$ cat config.mk
export PLATFORM = asap7
export DESIGN_NAME = adder_arbiter
export DESIGN_NICKNAME = d
export VERILOG_FILES = /design/src/rtl/adder_arb_pkg.sv /design/src/rtl/add_core.sv /design/src/rtl/adder_arbiter.sv
export SDC_FILE = /design/constraint.sdc
export NUM_CORES = 1
export LEC_CHECK = 0
export ABC_AREA = 1
export BUFFER_PORTS_ARGS = -buffer_cell BUFx4_ASAP7_75t_R
export CORE_MARGIN = 1.2
export CORE_UTILIZATION = 60
export CORNER = TC
export DETAILED_ROUTE_END_ITERATION = 8
export PLACE_DENSITY = 0.92
export SYNTH_ARGS = -nofsm -noshare
export SYNTH_HDL_FRONTEND = slang
export SYNTH_SLANG_ARGS = --single-unit
$ cat constraint.sdc
# times in ps, capacitances in fF
create_clock -name clk -period 1250 [get_ports clk]
set_input_delay 250 -clock clk [delete_from_list [all_inputs] [get_ports clk]]
set_output_delay 250 -clock clk [all_outputs]
set_load 2 [all_outputs]
$ cat src/rtl/adder_arb_pkg.sv
// Shared types and constants for the round-robin adder arbiter.
package adder_arb_pkg;

  // Output register occupancy: IDLE = empty, RESP = holding a result.
  typedef enum logic {
    IDLE = 1'b0,
    RESP = 1'b1
  } state_t;

  localparam int DEF_WIDTH = 4;
  localparam int DEF_NREQ  = 4;

  localparam int          COUNT_W   = 8;
  localparam logic [7:0]  COUNT_MAX = 8'hFF;

  // Requester-index width; a single requester still gets a 1-bit id port.
  function automatic int id_width(input int n);
    return (n > 1) ? $clog2(n) : 1;
  endfunction

endpackage

$ cat src/rtl/add_core.sv
// Purely combinational WIDTH-bit adder with carry-out; the one adder shared
// by every requester.
module add_core #(
  parameter int WIDTH = 4
) (
  input  logic [WIDTH-1:0] a,
  input  logic [WIDTH-1:0] b,
  output logic [WIDTH-1:0] sum,
  output logic             carry
);

  assign {carry, sum} = {1'b0, a} + {1'b0, b};

endmodule

$ cat src/rtl/adder_arbiter.sv
// Round-robin arbiter feeding a single shared adder. One result register
// holds the sum; a new requester can be accepted in the same cycle the
// held result is taken downstream, giving one result per cycle.
module adder_arbiter
  import adder_arb_pkg::*;
#(
  parameter  int NREQ  = DEF_NREQ,
  parameter  int WIDTH = DEF_WIDTH,
  localparam int ID_W  = id_width(NREQ)
) (
  input  logic                    clk,
  input  logic                    rst_n,
  input  logic [NREQ-1:0]         req_valid,
  input  logic [NREQ*WIDTH-1:0]   req_a,
  input  logic [NREQ*WIDTH-1:0]   req_b,
  output logic [NREQ-1:0]         req_ready,
  output logic                    rsp_valid,
  input  logic                    rsp_ready,
  output logic [WIDTH-1:0]        rsp_sum,
  output logic                    rsp_carry,
  output logic [ID_W-1:0]         rsp_id,
  output logic [COUNT_W-1:0]      txn_count
);

  state_t            state_reg, state_next;
  logic [ID_W-1:0]   ptr_reg, ptr_next;

  logic              can_accept;
  logic              gnt_any;
  logic [ID_W-1:0]   gnt_idx;
  logic [NREQ-1:0]   grant;

  logic [WIDTH-1:0]  a_masked [NREQ];
  logic [WIDTH-1:0]  b_masked [NREQ];
  logic [WIDTH-1:0]  sel_a, sel_b;
  logic [WIDTH-1:0]  add_sum;
  logic              add_carry;

  logic              handshake;

  // A new grant is possible when the register is empty or is being drained.
  assign can_accept = (state_reg == IDLE) || rsp_ready;
  assign handshake  = (state_reg == RESP) && rsp_ready;

  // Round-robin search starting at ptr_reg; looks only at req_valid, never
  // at operands. Held off entirely while reset is asserted.
  always_comb begin
    logic [ID_W-1:0] cand;
    gnt_any = 1'b0;
    gnt_idx = '0;
    cand    = '0;
    for (int off = 0; off < NREQ; off++) begin
      cand = ID_W'((int'(ptr_reg) + off) % NREQ);
      if (!gnt_any && req_valid[cand]) begin
        gnt_any = 1'b1;
        gnt_idx = cand;
      end
    end
    if (!can_accept || !rst_n) begin
      gnt_any = 1'b0;
    end
  end

  // One-hot grant from the winning index.
  always_comb begin
    grant = '0;
    if (gnt_any) begin
      grant[gnt_idx] = 1'b1;
    end
  end

  assign req_ready = grant;

  // AND-OR operand mux driven by the one-hot grant.
  generate
    for (genvar gi = 0; gi < NREQ; gi++) begin : g_mask
      assign a_masked[gi] = grant[gi] ? req_a[gi*WIDTH +: WIDTH] : '0;
      assign b_masked[gi] = grant[gi] ? req_b[gi*WIDTH +: WIDTH] : '0;
    end
  endgenerate

  // OR-reduce the masked operands into the adder inputs.
  always_comb begin
    sel_a = '0;
    sel_b = '0;
    for (int i = 0; i < NREQ; i++) begin
      sel_a = sel_a | a_masked[i];
      sel_b = sel_b | b_masked[i];
    end
  end

  add_core #(
    .WIDTH (WIDTH)
  ) u_add_core (
    .a     (sel_a),
    .b     (sel_b),
    .sum   (add_sum),
    .carry (add_carry)
  );

  // Next state and pointer: a grant always fills the register; draining
  // without a new grant empties it.
  always_comb begin
    state_next = state_reg;
    ptr_next   = ptr_reg;
    if (gnt_any) begin
      state_next = RESP;
      ptr_next   = (gnt_idx == ID_W'(NREQ - 1)) ? '0 : gnt_idx + ID_W'(1);
    end else if (handshake) begin
      state_next = IDLE;
    end
  end

  // State and round-robin pointer registers.
  always_ff @(posedge clk or negedge rst_n) begin
    if (!rst_n) begin
      state_reg <= IDLE;
      ptr_reg   <= '0;
    end else begin
      state_reg <= state_next;
      ptr_reg   <= ptr_next;
    end
  end

  // Result register: loads the shared adder output on every grant and holds
  // otherwise, so it stays stable under backpressure.
  always_ff @(posedge clk or negedge rst_n) begin
    if (!rst_n) begin
      rsp_sum   <= '0;
      rsp_carry <= 1'b0;
      rsp_id    <= '0;
    end else if (gnt_any) begin
      rsp_sum   <= add_sum;
      rsp_carry <= add_carry;
      rsp_id    <= gnt_idx;
    end
  end

  // Saturating count of results taken downstream.
  always_ff @(posedge clk or negedge rst_n) begin
    if (!rst_n) begin
      txn_count <= '0;
    end else if (handshake && (txn_count != COUNT_MAX)) begin
      txn_count <= txn_count + COUNT_W'(1);
    end
  end

  assign rsp_valid = (state_reg == RESP);

endmodule

==> results.json, run 1 <==
{
  "status": "finished, final reports clean",
  "antenna_cells": 0,
  "crit_arrival_ps": 580,
  "rsz0062_at_grt": "false",
  "fp.dieH_um": 9.78,
  "synth-compound-area-share_pct": 20.0,
  "clock_latency_ps": 45,
  "synth_fa_ha_area_share_pct": 0.624,
  "slew_headroom_pct": 38.8,
  "wl_um": 648,
  "reg.largest.list": "txn_count: 8 flops, rsp_sum: 4 flops",
  "worst-slew-pin-transition_ps": 196,
  "start_util_pct": 63.9,
  "grt_pass1_vias": 2451,
  "setup_slack_ps": 420,
  "slowest_stage": "NAND2x1",
  "timing.fmax_ghz": 1.20,
  "cts_htree_levels": 1,
  "cts_tree": "built",
  "yosys-top-cells-area": "DFFASRHQNx1, NAND2x1, NOR2x1",
  "io_buffers": 58,
  "hold_viol": 0,
  "fillerInstances": 280,
  "cts.hold.buffers_added": 0,
  "yosys_register_bits": 18,
  "end_kind": "output port",
  "core-area_sq_um": 51.2,
  "fin_skew_ps": 3.42,
  "clock_sinks": 18,
  "largest_reg_flops": 8,
  "yosys.area.top_type": "DFFASRHQNx1",
  "drt_iter0_drc": 30,
  "fin_crit_ps": 830,
  "clk_pin_slew_ps": 29,
  "root_buffer": "BUFx2",
  "finalCritPeriodShare_pct": 66.4,
  "drive_above_1_share_pct": 26.7,
  "ys_types": 33,
  "ir_worst_vdd_mv": 1.73,
  "gp_congestion": 0.551,
  "cap_violations": 0,
  "post-dp-hpwl_um": 579,
  "vias_per_cell": 6.18,
  "num_vias": 2520,
  "cp_slowest_stage_delay_ps": 58,
  "worstPathCellList": "BUFx4 > NAND2x1 > OAI21x1 > NOR2x1 > AOI21x1 > NAND2x1 > INVx2 > NAND3x2 > INVx2 > BUFx4",
  "cts_buffer_depth": 2,
  "regMostFlops": "txn_count",
  "io_pins": 59,
  "pre_cts_slack_ps": 423,
  "p_per_area_mw_per_mm2": 5490,
  "seq_area_frac_synth_pct": 20.9,
  "synth-simple-area-share_pct": 44.8,
  "grt_pass1_wl_um": 1120,
  "die_width_um": 9.78,
  "rows": 26,
  "synth_comb_area_leader": "simple AND/OR/NAND/NOR gates",
  "grt.total_usage_pct": 8.66,
  "synth-async-reset-ratio_pct": 100,
  "wl_per_cell_um": 1.59,
  "required_ps": 1000,
  "post_cts_resized": 0,
  "hp-class": "reg -> reg",
  "postCtsSetupRepairBufs": 0,
  "p_leak_nw": 30.2,
  "setup_tns_ps": 0,
  "areaGrowthSynthToFinish_pct": 24.2,
  "critPathKind": "in -> out",
  "start_kind": "input port",
  "setup_viol": 0,
  "final_antenna_net_count": 0,
  "numCtsBuffers": 3,
  "dieArea_sq_um": 95.7,
  "syn-mean-instance-area_sq_um": 0.116,
  "synth-xor-area-share_pct": 4.01,
  "yosys_warnings": 1,
  "critPathMaxFanout": 12,
  "nets": 398,
  "grt_max_degree": 20,
  "synth_top_area_share_pct": 20.9,
  "gr-total-overflow": 0,
  "synth_cells": 281,
  "synthFlopType": "DFFASRHQNx1",
  "post-route-util_pct": 79.4,
  "drc": 0,
  "report.final.slew_viol_count": 0,
  "syn_area_sq_um": 32.7,
  "first_pass_iters": 3
}
## synthesized netlist by cell type, types with 2 or more instances
cell,n
INVx1,53
NAND2x1,46
NOR2x1,44
OAI21x1,20
DFFASRHQNx1,18
AOI21x1,16
NAND3x1,14
AO21x1,9
NOR3x1,8
NAND2x2,7
NOR2x2,7
XOR2x2,5
INVx2,4
OAI22x1,4
AND2x2,3
OA21x2,3
AND3x1,2
AOI22x1,2
NAND3x2,2
## final timing paths
check / from / end / slack, ps / depth (start not counted)
setup / recovery: req_valid[1] / req_ready[1] / 420 / 10
hold / removal: rsp_carry$_DFFE_PN0P_ / rsp_carry$_DFFE_PN0P_ / 57 / 1
setup reg to reg: ptr_reg[0]$_DFFE_PN0P_ / rsp_sum[1]$_DFFE_PN0P_ / 647 / 14
hold reg to reg: rsp_carry$_DFFE_PN0P_ / rsp_carry$_DFFE_PN0P_ / 57 / 1
max in group asynchronous: rst_n / rsp_id[1]$_DFFE_PN0P_ / 1024 / 1
min in group asynchronous: rst_n / txn_count[7]$_DFFE_PN0P_ / 205 / 1
## layout by cell type, fill, tap and decap left out
cell          n
BUFx2         3
NAND3x2       2
XNOR2x1       1
OA21x2        3
AOI22x1       2
AO21x2        1
XOR2x1        1
DFFASRHQNx1  18
XOR2x2        5
NAND2x1      46
NOR3x1        8
AO21x1        9
NOR2x2        7
AND2x2        3
NAND3x1      14
INVx1        53
OAI21x1      20
AOI21x1      16
OR3x1         1
NAND2x2       7
FAx1          1
BUFx4        58
AO22x1        1
OR5x1         1
INVx4         1
XNOR2x2       1
OAI22x1       4
NOR2x1       44
AND3x1        2
INVx2         4
AO221x1       1
TIEHIx1      18
## layer usage
metal / GRT usage [%] / share of wire (%) / wire (um) / vias to the layer above
M7: 0 / 0 / 0 / -
M6: 0 / 0 / 0 / 0
M5: 3.28 / 4.8 / 31 / 0
M4: 1.83 / 11 / 72 / 28
M3: 16.7 / 48 / 308 / 176
M2: 20.2 / 36 / 235 / 1314
M1: - / - / - / 1002
## logic make-up after synthesis
kind of cell             count (synthesis)
AND/OR/NAND/NOR                        135
buffers and inverters                   61
AO/OA/AOI/OAI                           57
flip-flops                              18
XOR/XNOR                                 8
adder cells (fa/ha/maj)                  1
other                                    1
## layout make-up
cell class              instances  area, sq um  area share, %
multi-input cells             201         22.7           55.9
flip-flops and latches         18         6.82           16.8
tie cells                      18        0.787           1.94
well taps                      52         1.52           3.73
repair buffers                 58         5.92           14.6
inverters                      58         2.64           6.49
clock buffers                   3        0.219          0.538
## through the flow
stage | total power [mW] | hold slack (ps) | area [sq um] | cells
global route | 0.233 | 57.7 | 40.6 | 408
detailed placement | 0.216 | 58.0 | 40.4 | 405
global placement | 0.214 | 59.4 | 40.4 | 405
floorplan | 0.187 | 54.7 | 33.5 | 298
finish | 0.223 | 56.8 | 40.6 | 408
CTS | 0.223 | 56.4 | 40.6 | 408
## worst max-delay path: cells and delay by family
| family | cells | cell delay [ps] |
|---|---|---|
| AO/OA/AOI/OAI | 2 | 48 |
| AND/OR/NAND/NOR | 4 | 145 |
| buffers and inverters | 4 | 132 |
## power by group
part | total, mW | internal, mW | switching (mW)
registers | 0.0362 | 0.0275 | 0.00871
logic | 0.179 | 0.0644 | 0.115
clock network | 0.00734 | 0.00251 | 0.00483
Power figures use the tool's default switching activity.
==> inputs of run 2 (changes only) <==
Settings changed: CORE_UTILIZATION 60 to 50, PLACE_DENSITY 0.92 to 0.83.
Clock period 1250 ps to 710 ps, I/O delays scaled along.
==> results.json, run 2 (synthesis results as in run 1) <==
{
  "grt_pass1_vias": 2369,
  "p_leak_nw": 30.3,
  "wl_um": 628,
  "status": "finished, final reports clean",
  "io_pins": 59,
  "hold_viol": 0,
  "reg.largest.list": "txn_count: 8 flops, rsp_sum: 4 flops",
  "grt.total_usage_pct": 7.16,
  "clk_pin_slew_ps": 30,
  "crit_arrival_ps": 480,
  "post-route-util_pct": 64.9,
  "critPathKind": "reg -> out",
  "crit_start": "ptr_reg[0]$_DFFE_PN0P_",
  "worst-slew-pin-transition_ps": 119,
  "nets": 399,
  "die_width_um": 10.5,
  "final_antenna_net_count": 0,
  "num_vias": 2406,
  "ir_worst_vdd_mv": 2.53,
  "gp_congestion": 0.524,
  "drt_iter0_drc": 41,
  "rr_worst_depth": 14,
  "final_common_cell": "BUFx4",
  "postCtsSetupRepairBufs": 0,
  "wl_per_cell_um": 1.51,
  "numCtsBuffers": 3,
  "regMostFlops": "txn_count",
  "first_pass_iters": 3,
  "dieArea_sq_um": 110,
  "fin_skew_ps": 3.71,
  "cts.hold.buffers_added": 0,
  "timing.rr.start": "ptr_reg[0]$_DFFE_PN0P_",
  "cp-endpoint": "req_ready[1]",
  "setup_tns_ps": 0,
  "vias_per_cell": 5.80,
  "post_dp_cell_area_sq_um": 40.7,
  "root_buffer": "BUFx2",
  "grt_pass1_wl_um": 1050,
  "slew_headroom_pct": 62.7,
  "cap_violations": 0,
  "critPathMaxFanout": 13,
  "finalPower_mw": 0.391,
  "gr-total-overflow": 0,
  "hp-class": "reg -> reg",
  "clock_latency_ps": 45,
  "cts_htree_levels": 1,
  "fp.dieH_um": 10.5,
  "io_buffers": 58,
  "start_util_pct": 51.9,
  "start_kind": "flip-flop",
  "fin_area_sq_um": 40.9,
  "layout_common_cells": "BUFx4, INVx1, NAND2x1, NOR2x1, OAI21x1",
  "grt_max_degree": 20,
  "drc": 0,
  "fin_hold_ws_ps": 57.5,
  "setup_viol": 0,
  "r2r_setup_slack_ps": 144,
  "setup_slack_ps": 88.2,
  "post-dp-hpwl_um": 568,
  "rows": 29,
  "fin_crit_ps": 622,
  "timing.fmax_ghz": 1.61,
  "p_per_area_mw_per_mm2": 9560,
  "end_kind": "output port",
  "pre_cts_slack_ps": 104,
  "post_cts_resized": 0,
  "clock_sinks": 18,
  "finalCritPeriodShare_pct": 87.6,
  "cts_buffer_depth": 2,
  "core-area_sq_um": 63.0,
  "antenna_cells": 0,
  "required_ps": 568,
  "report.final.slew_viol_count": 0,
  "fillerInstances": 367,
  "drive_above_1_share_pct": 26.9,
  "largest_reg_flops": 8,
  "cts_tree": "built",
  "final_cells": 415,
  "worstReg2RegEnd": "rsp_sum[1]$_DFFE_PN0P_",
  "areaGrowthSynthToFinish_pct": 25.0,
  "dp_cells": 412,
  "rsz0062_at_grt": "false"
}
==> run 2: cell count changes in the layout (fill, tap and decap cells not counted) <==
| cell | delta |
|---|---|
| BUFx3 | +1 |
==> run 2: critical path: stages (launching register included) <==
cell and delay [ps]:
DFFASRHQNx1 83, BUFx3 47, NAND2x1 26, OAI21x1 22, NOR2x1 22, AOI21x1 18, NAND2x1 56, INVx2 48
NAND3x2 48, INVx2 25, BUFx4 35
==> run 2: cell type report <==
type | instances | area (sq um) | share of cell area, %
flip-flops and latches | 18 | 6.82 | 16.7
clock buffers | 3 | 0.219 | 0.535
inverters | 58 | 2.64 | 6.45
repair buffers | 59 | 6.01 | 14.7
tie cells | 18 | 0.787 | 1.93
multi-input cells | 201 | 22.7 | 55.6
well taps | 58 | 1.69 | 4.14
==> run 2: worst min path at each step <==
stage,startpoint,end,depth (start not counted)
4_1_cts,rsp_carry$_DFFE_PN0P_,rsp_carry$_DFFE_PN0P_,1
6_report,rsp_carry$_DFFE_PN0P_,rsp_carry$_DFFE_PN0P_,1
2_1_floorplan,rsp_carry$_DFFE_PN0P_,rsp_carry$_DFFE_PN0P_,1
3_5_place_dp,rsp_carry$_DFFE_PN0P_,rsp_carry$_DFFE_PN0P_,1
5_1_grt,rsp_carry$_DFFE_PN0P_,rsp_carry$_DFFE_PN0P_,1
3_3_place_gp,rsp_carry$_DFFE_PN0P_,rsp_carry$_DFFE_PN0P_,1
==> run 2: routing by layer <==
metal / part of all wire (%) / track usage (%) / routed length, um / vias up
M7: 0 / 0 / 0 / -
M6: 0 / 0 / 0 / 0
M5: 4.3 / 1.82 / 27 / 0
M4: 8.4 / 2.12 / 53 / 32
M3: 51 / 15.2 / 319 / 119
M2: 36 / 15.4 / 228 / 1251
M1: - / - / - / 1004
==> run 2: power by group <==
part | total (mW) | switching [mW] | leakage (nW) | internal (mW)
logic | 0.319 | 0.206 | 27.0 | 0.114
clock network | 0.0133 | 0.00885 | 0.205 | 0.00442
registers | 0.0583 | 0.00996 | 3.06 | 0.0484
total | 0.391 | 0.225 | 30.3 | 0.166
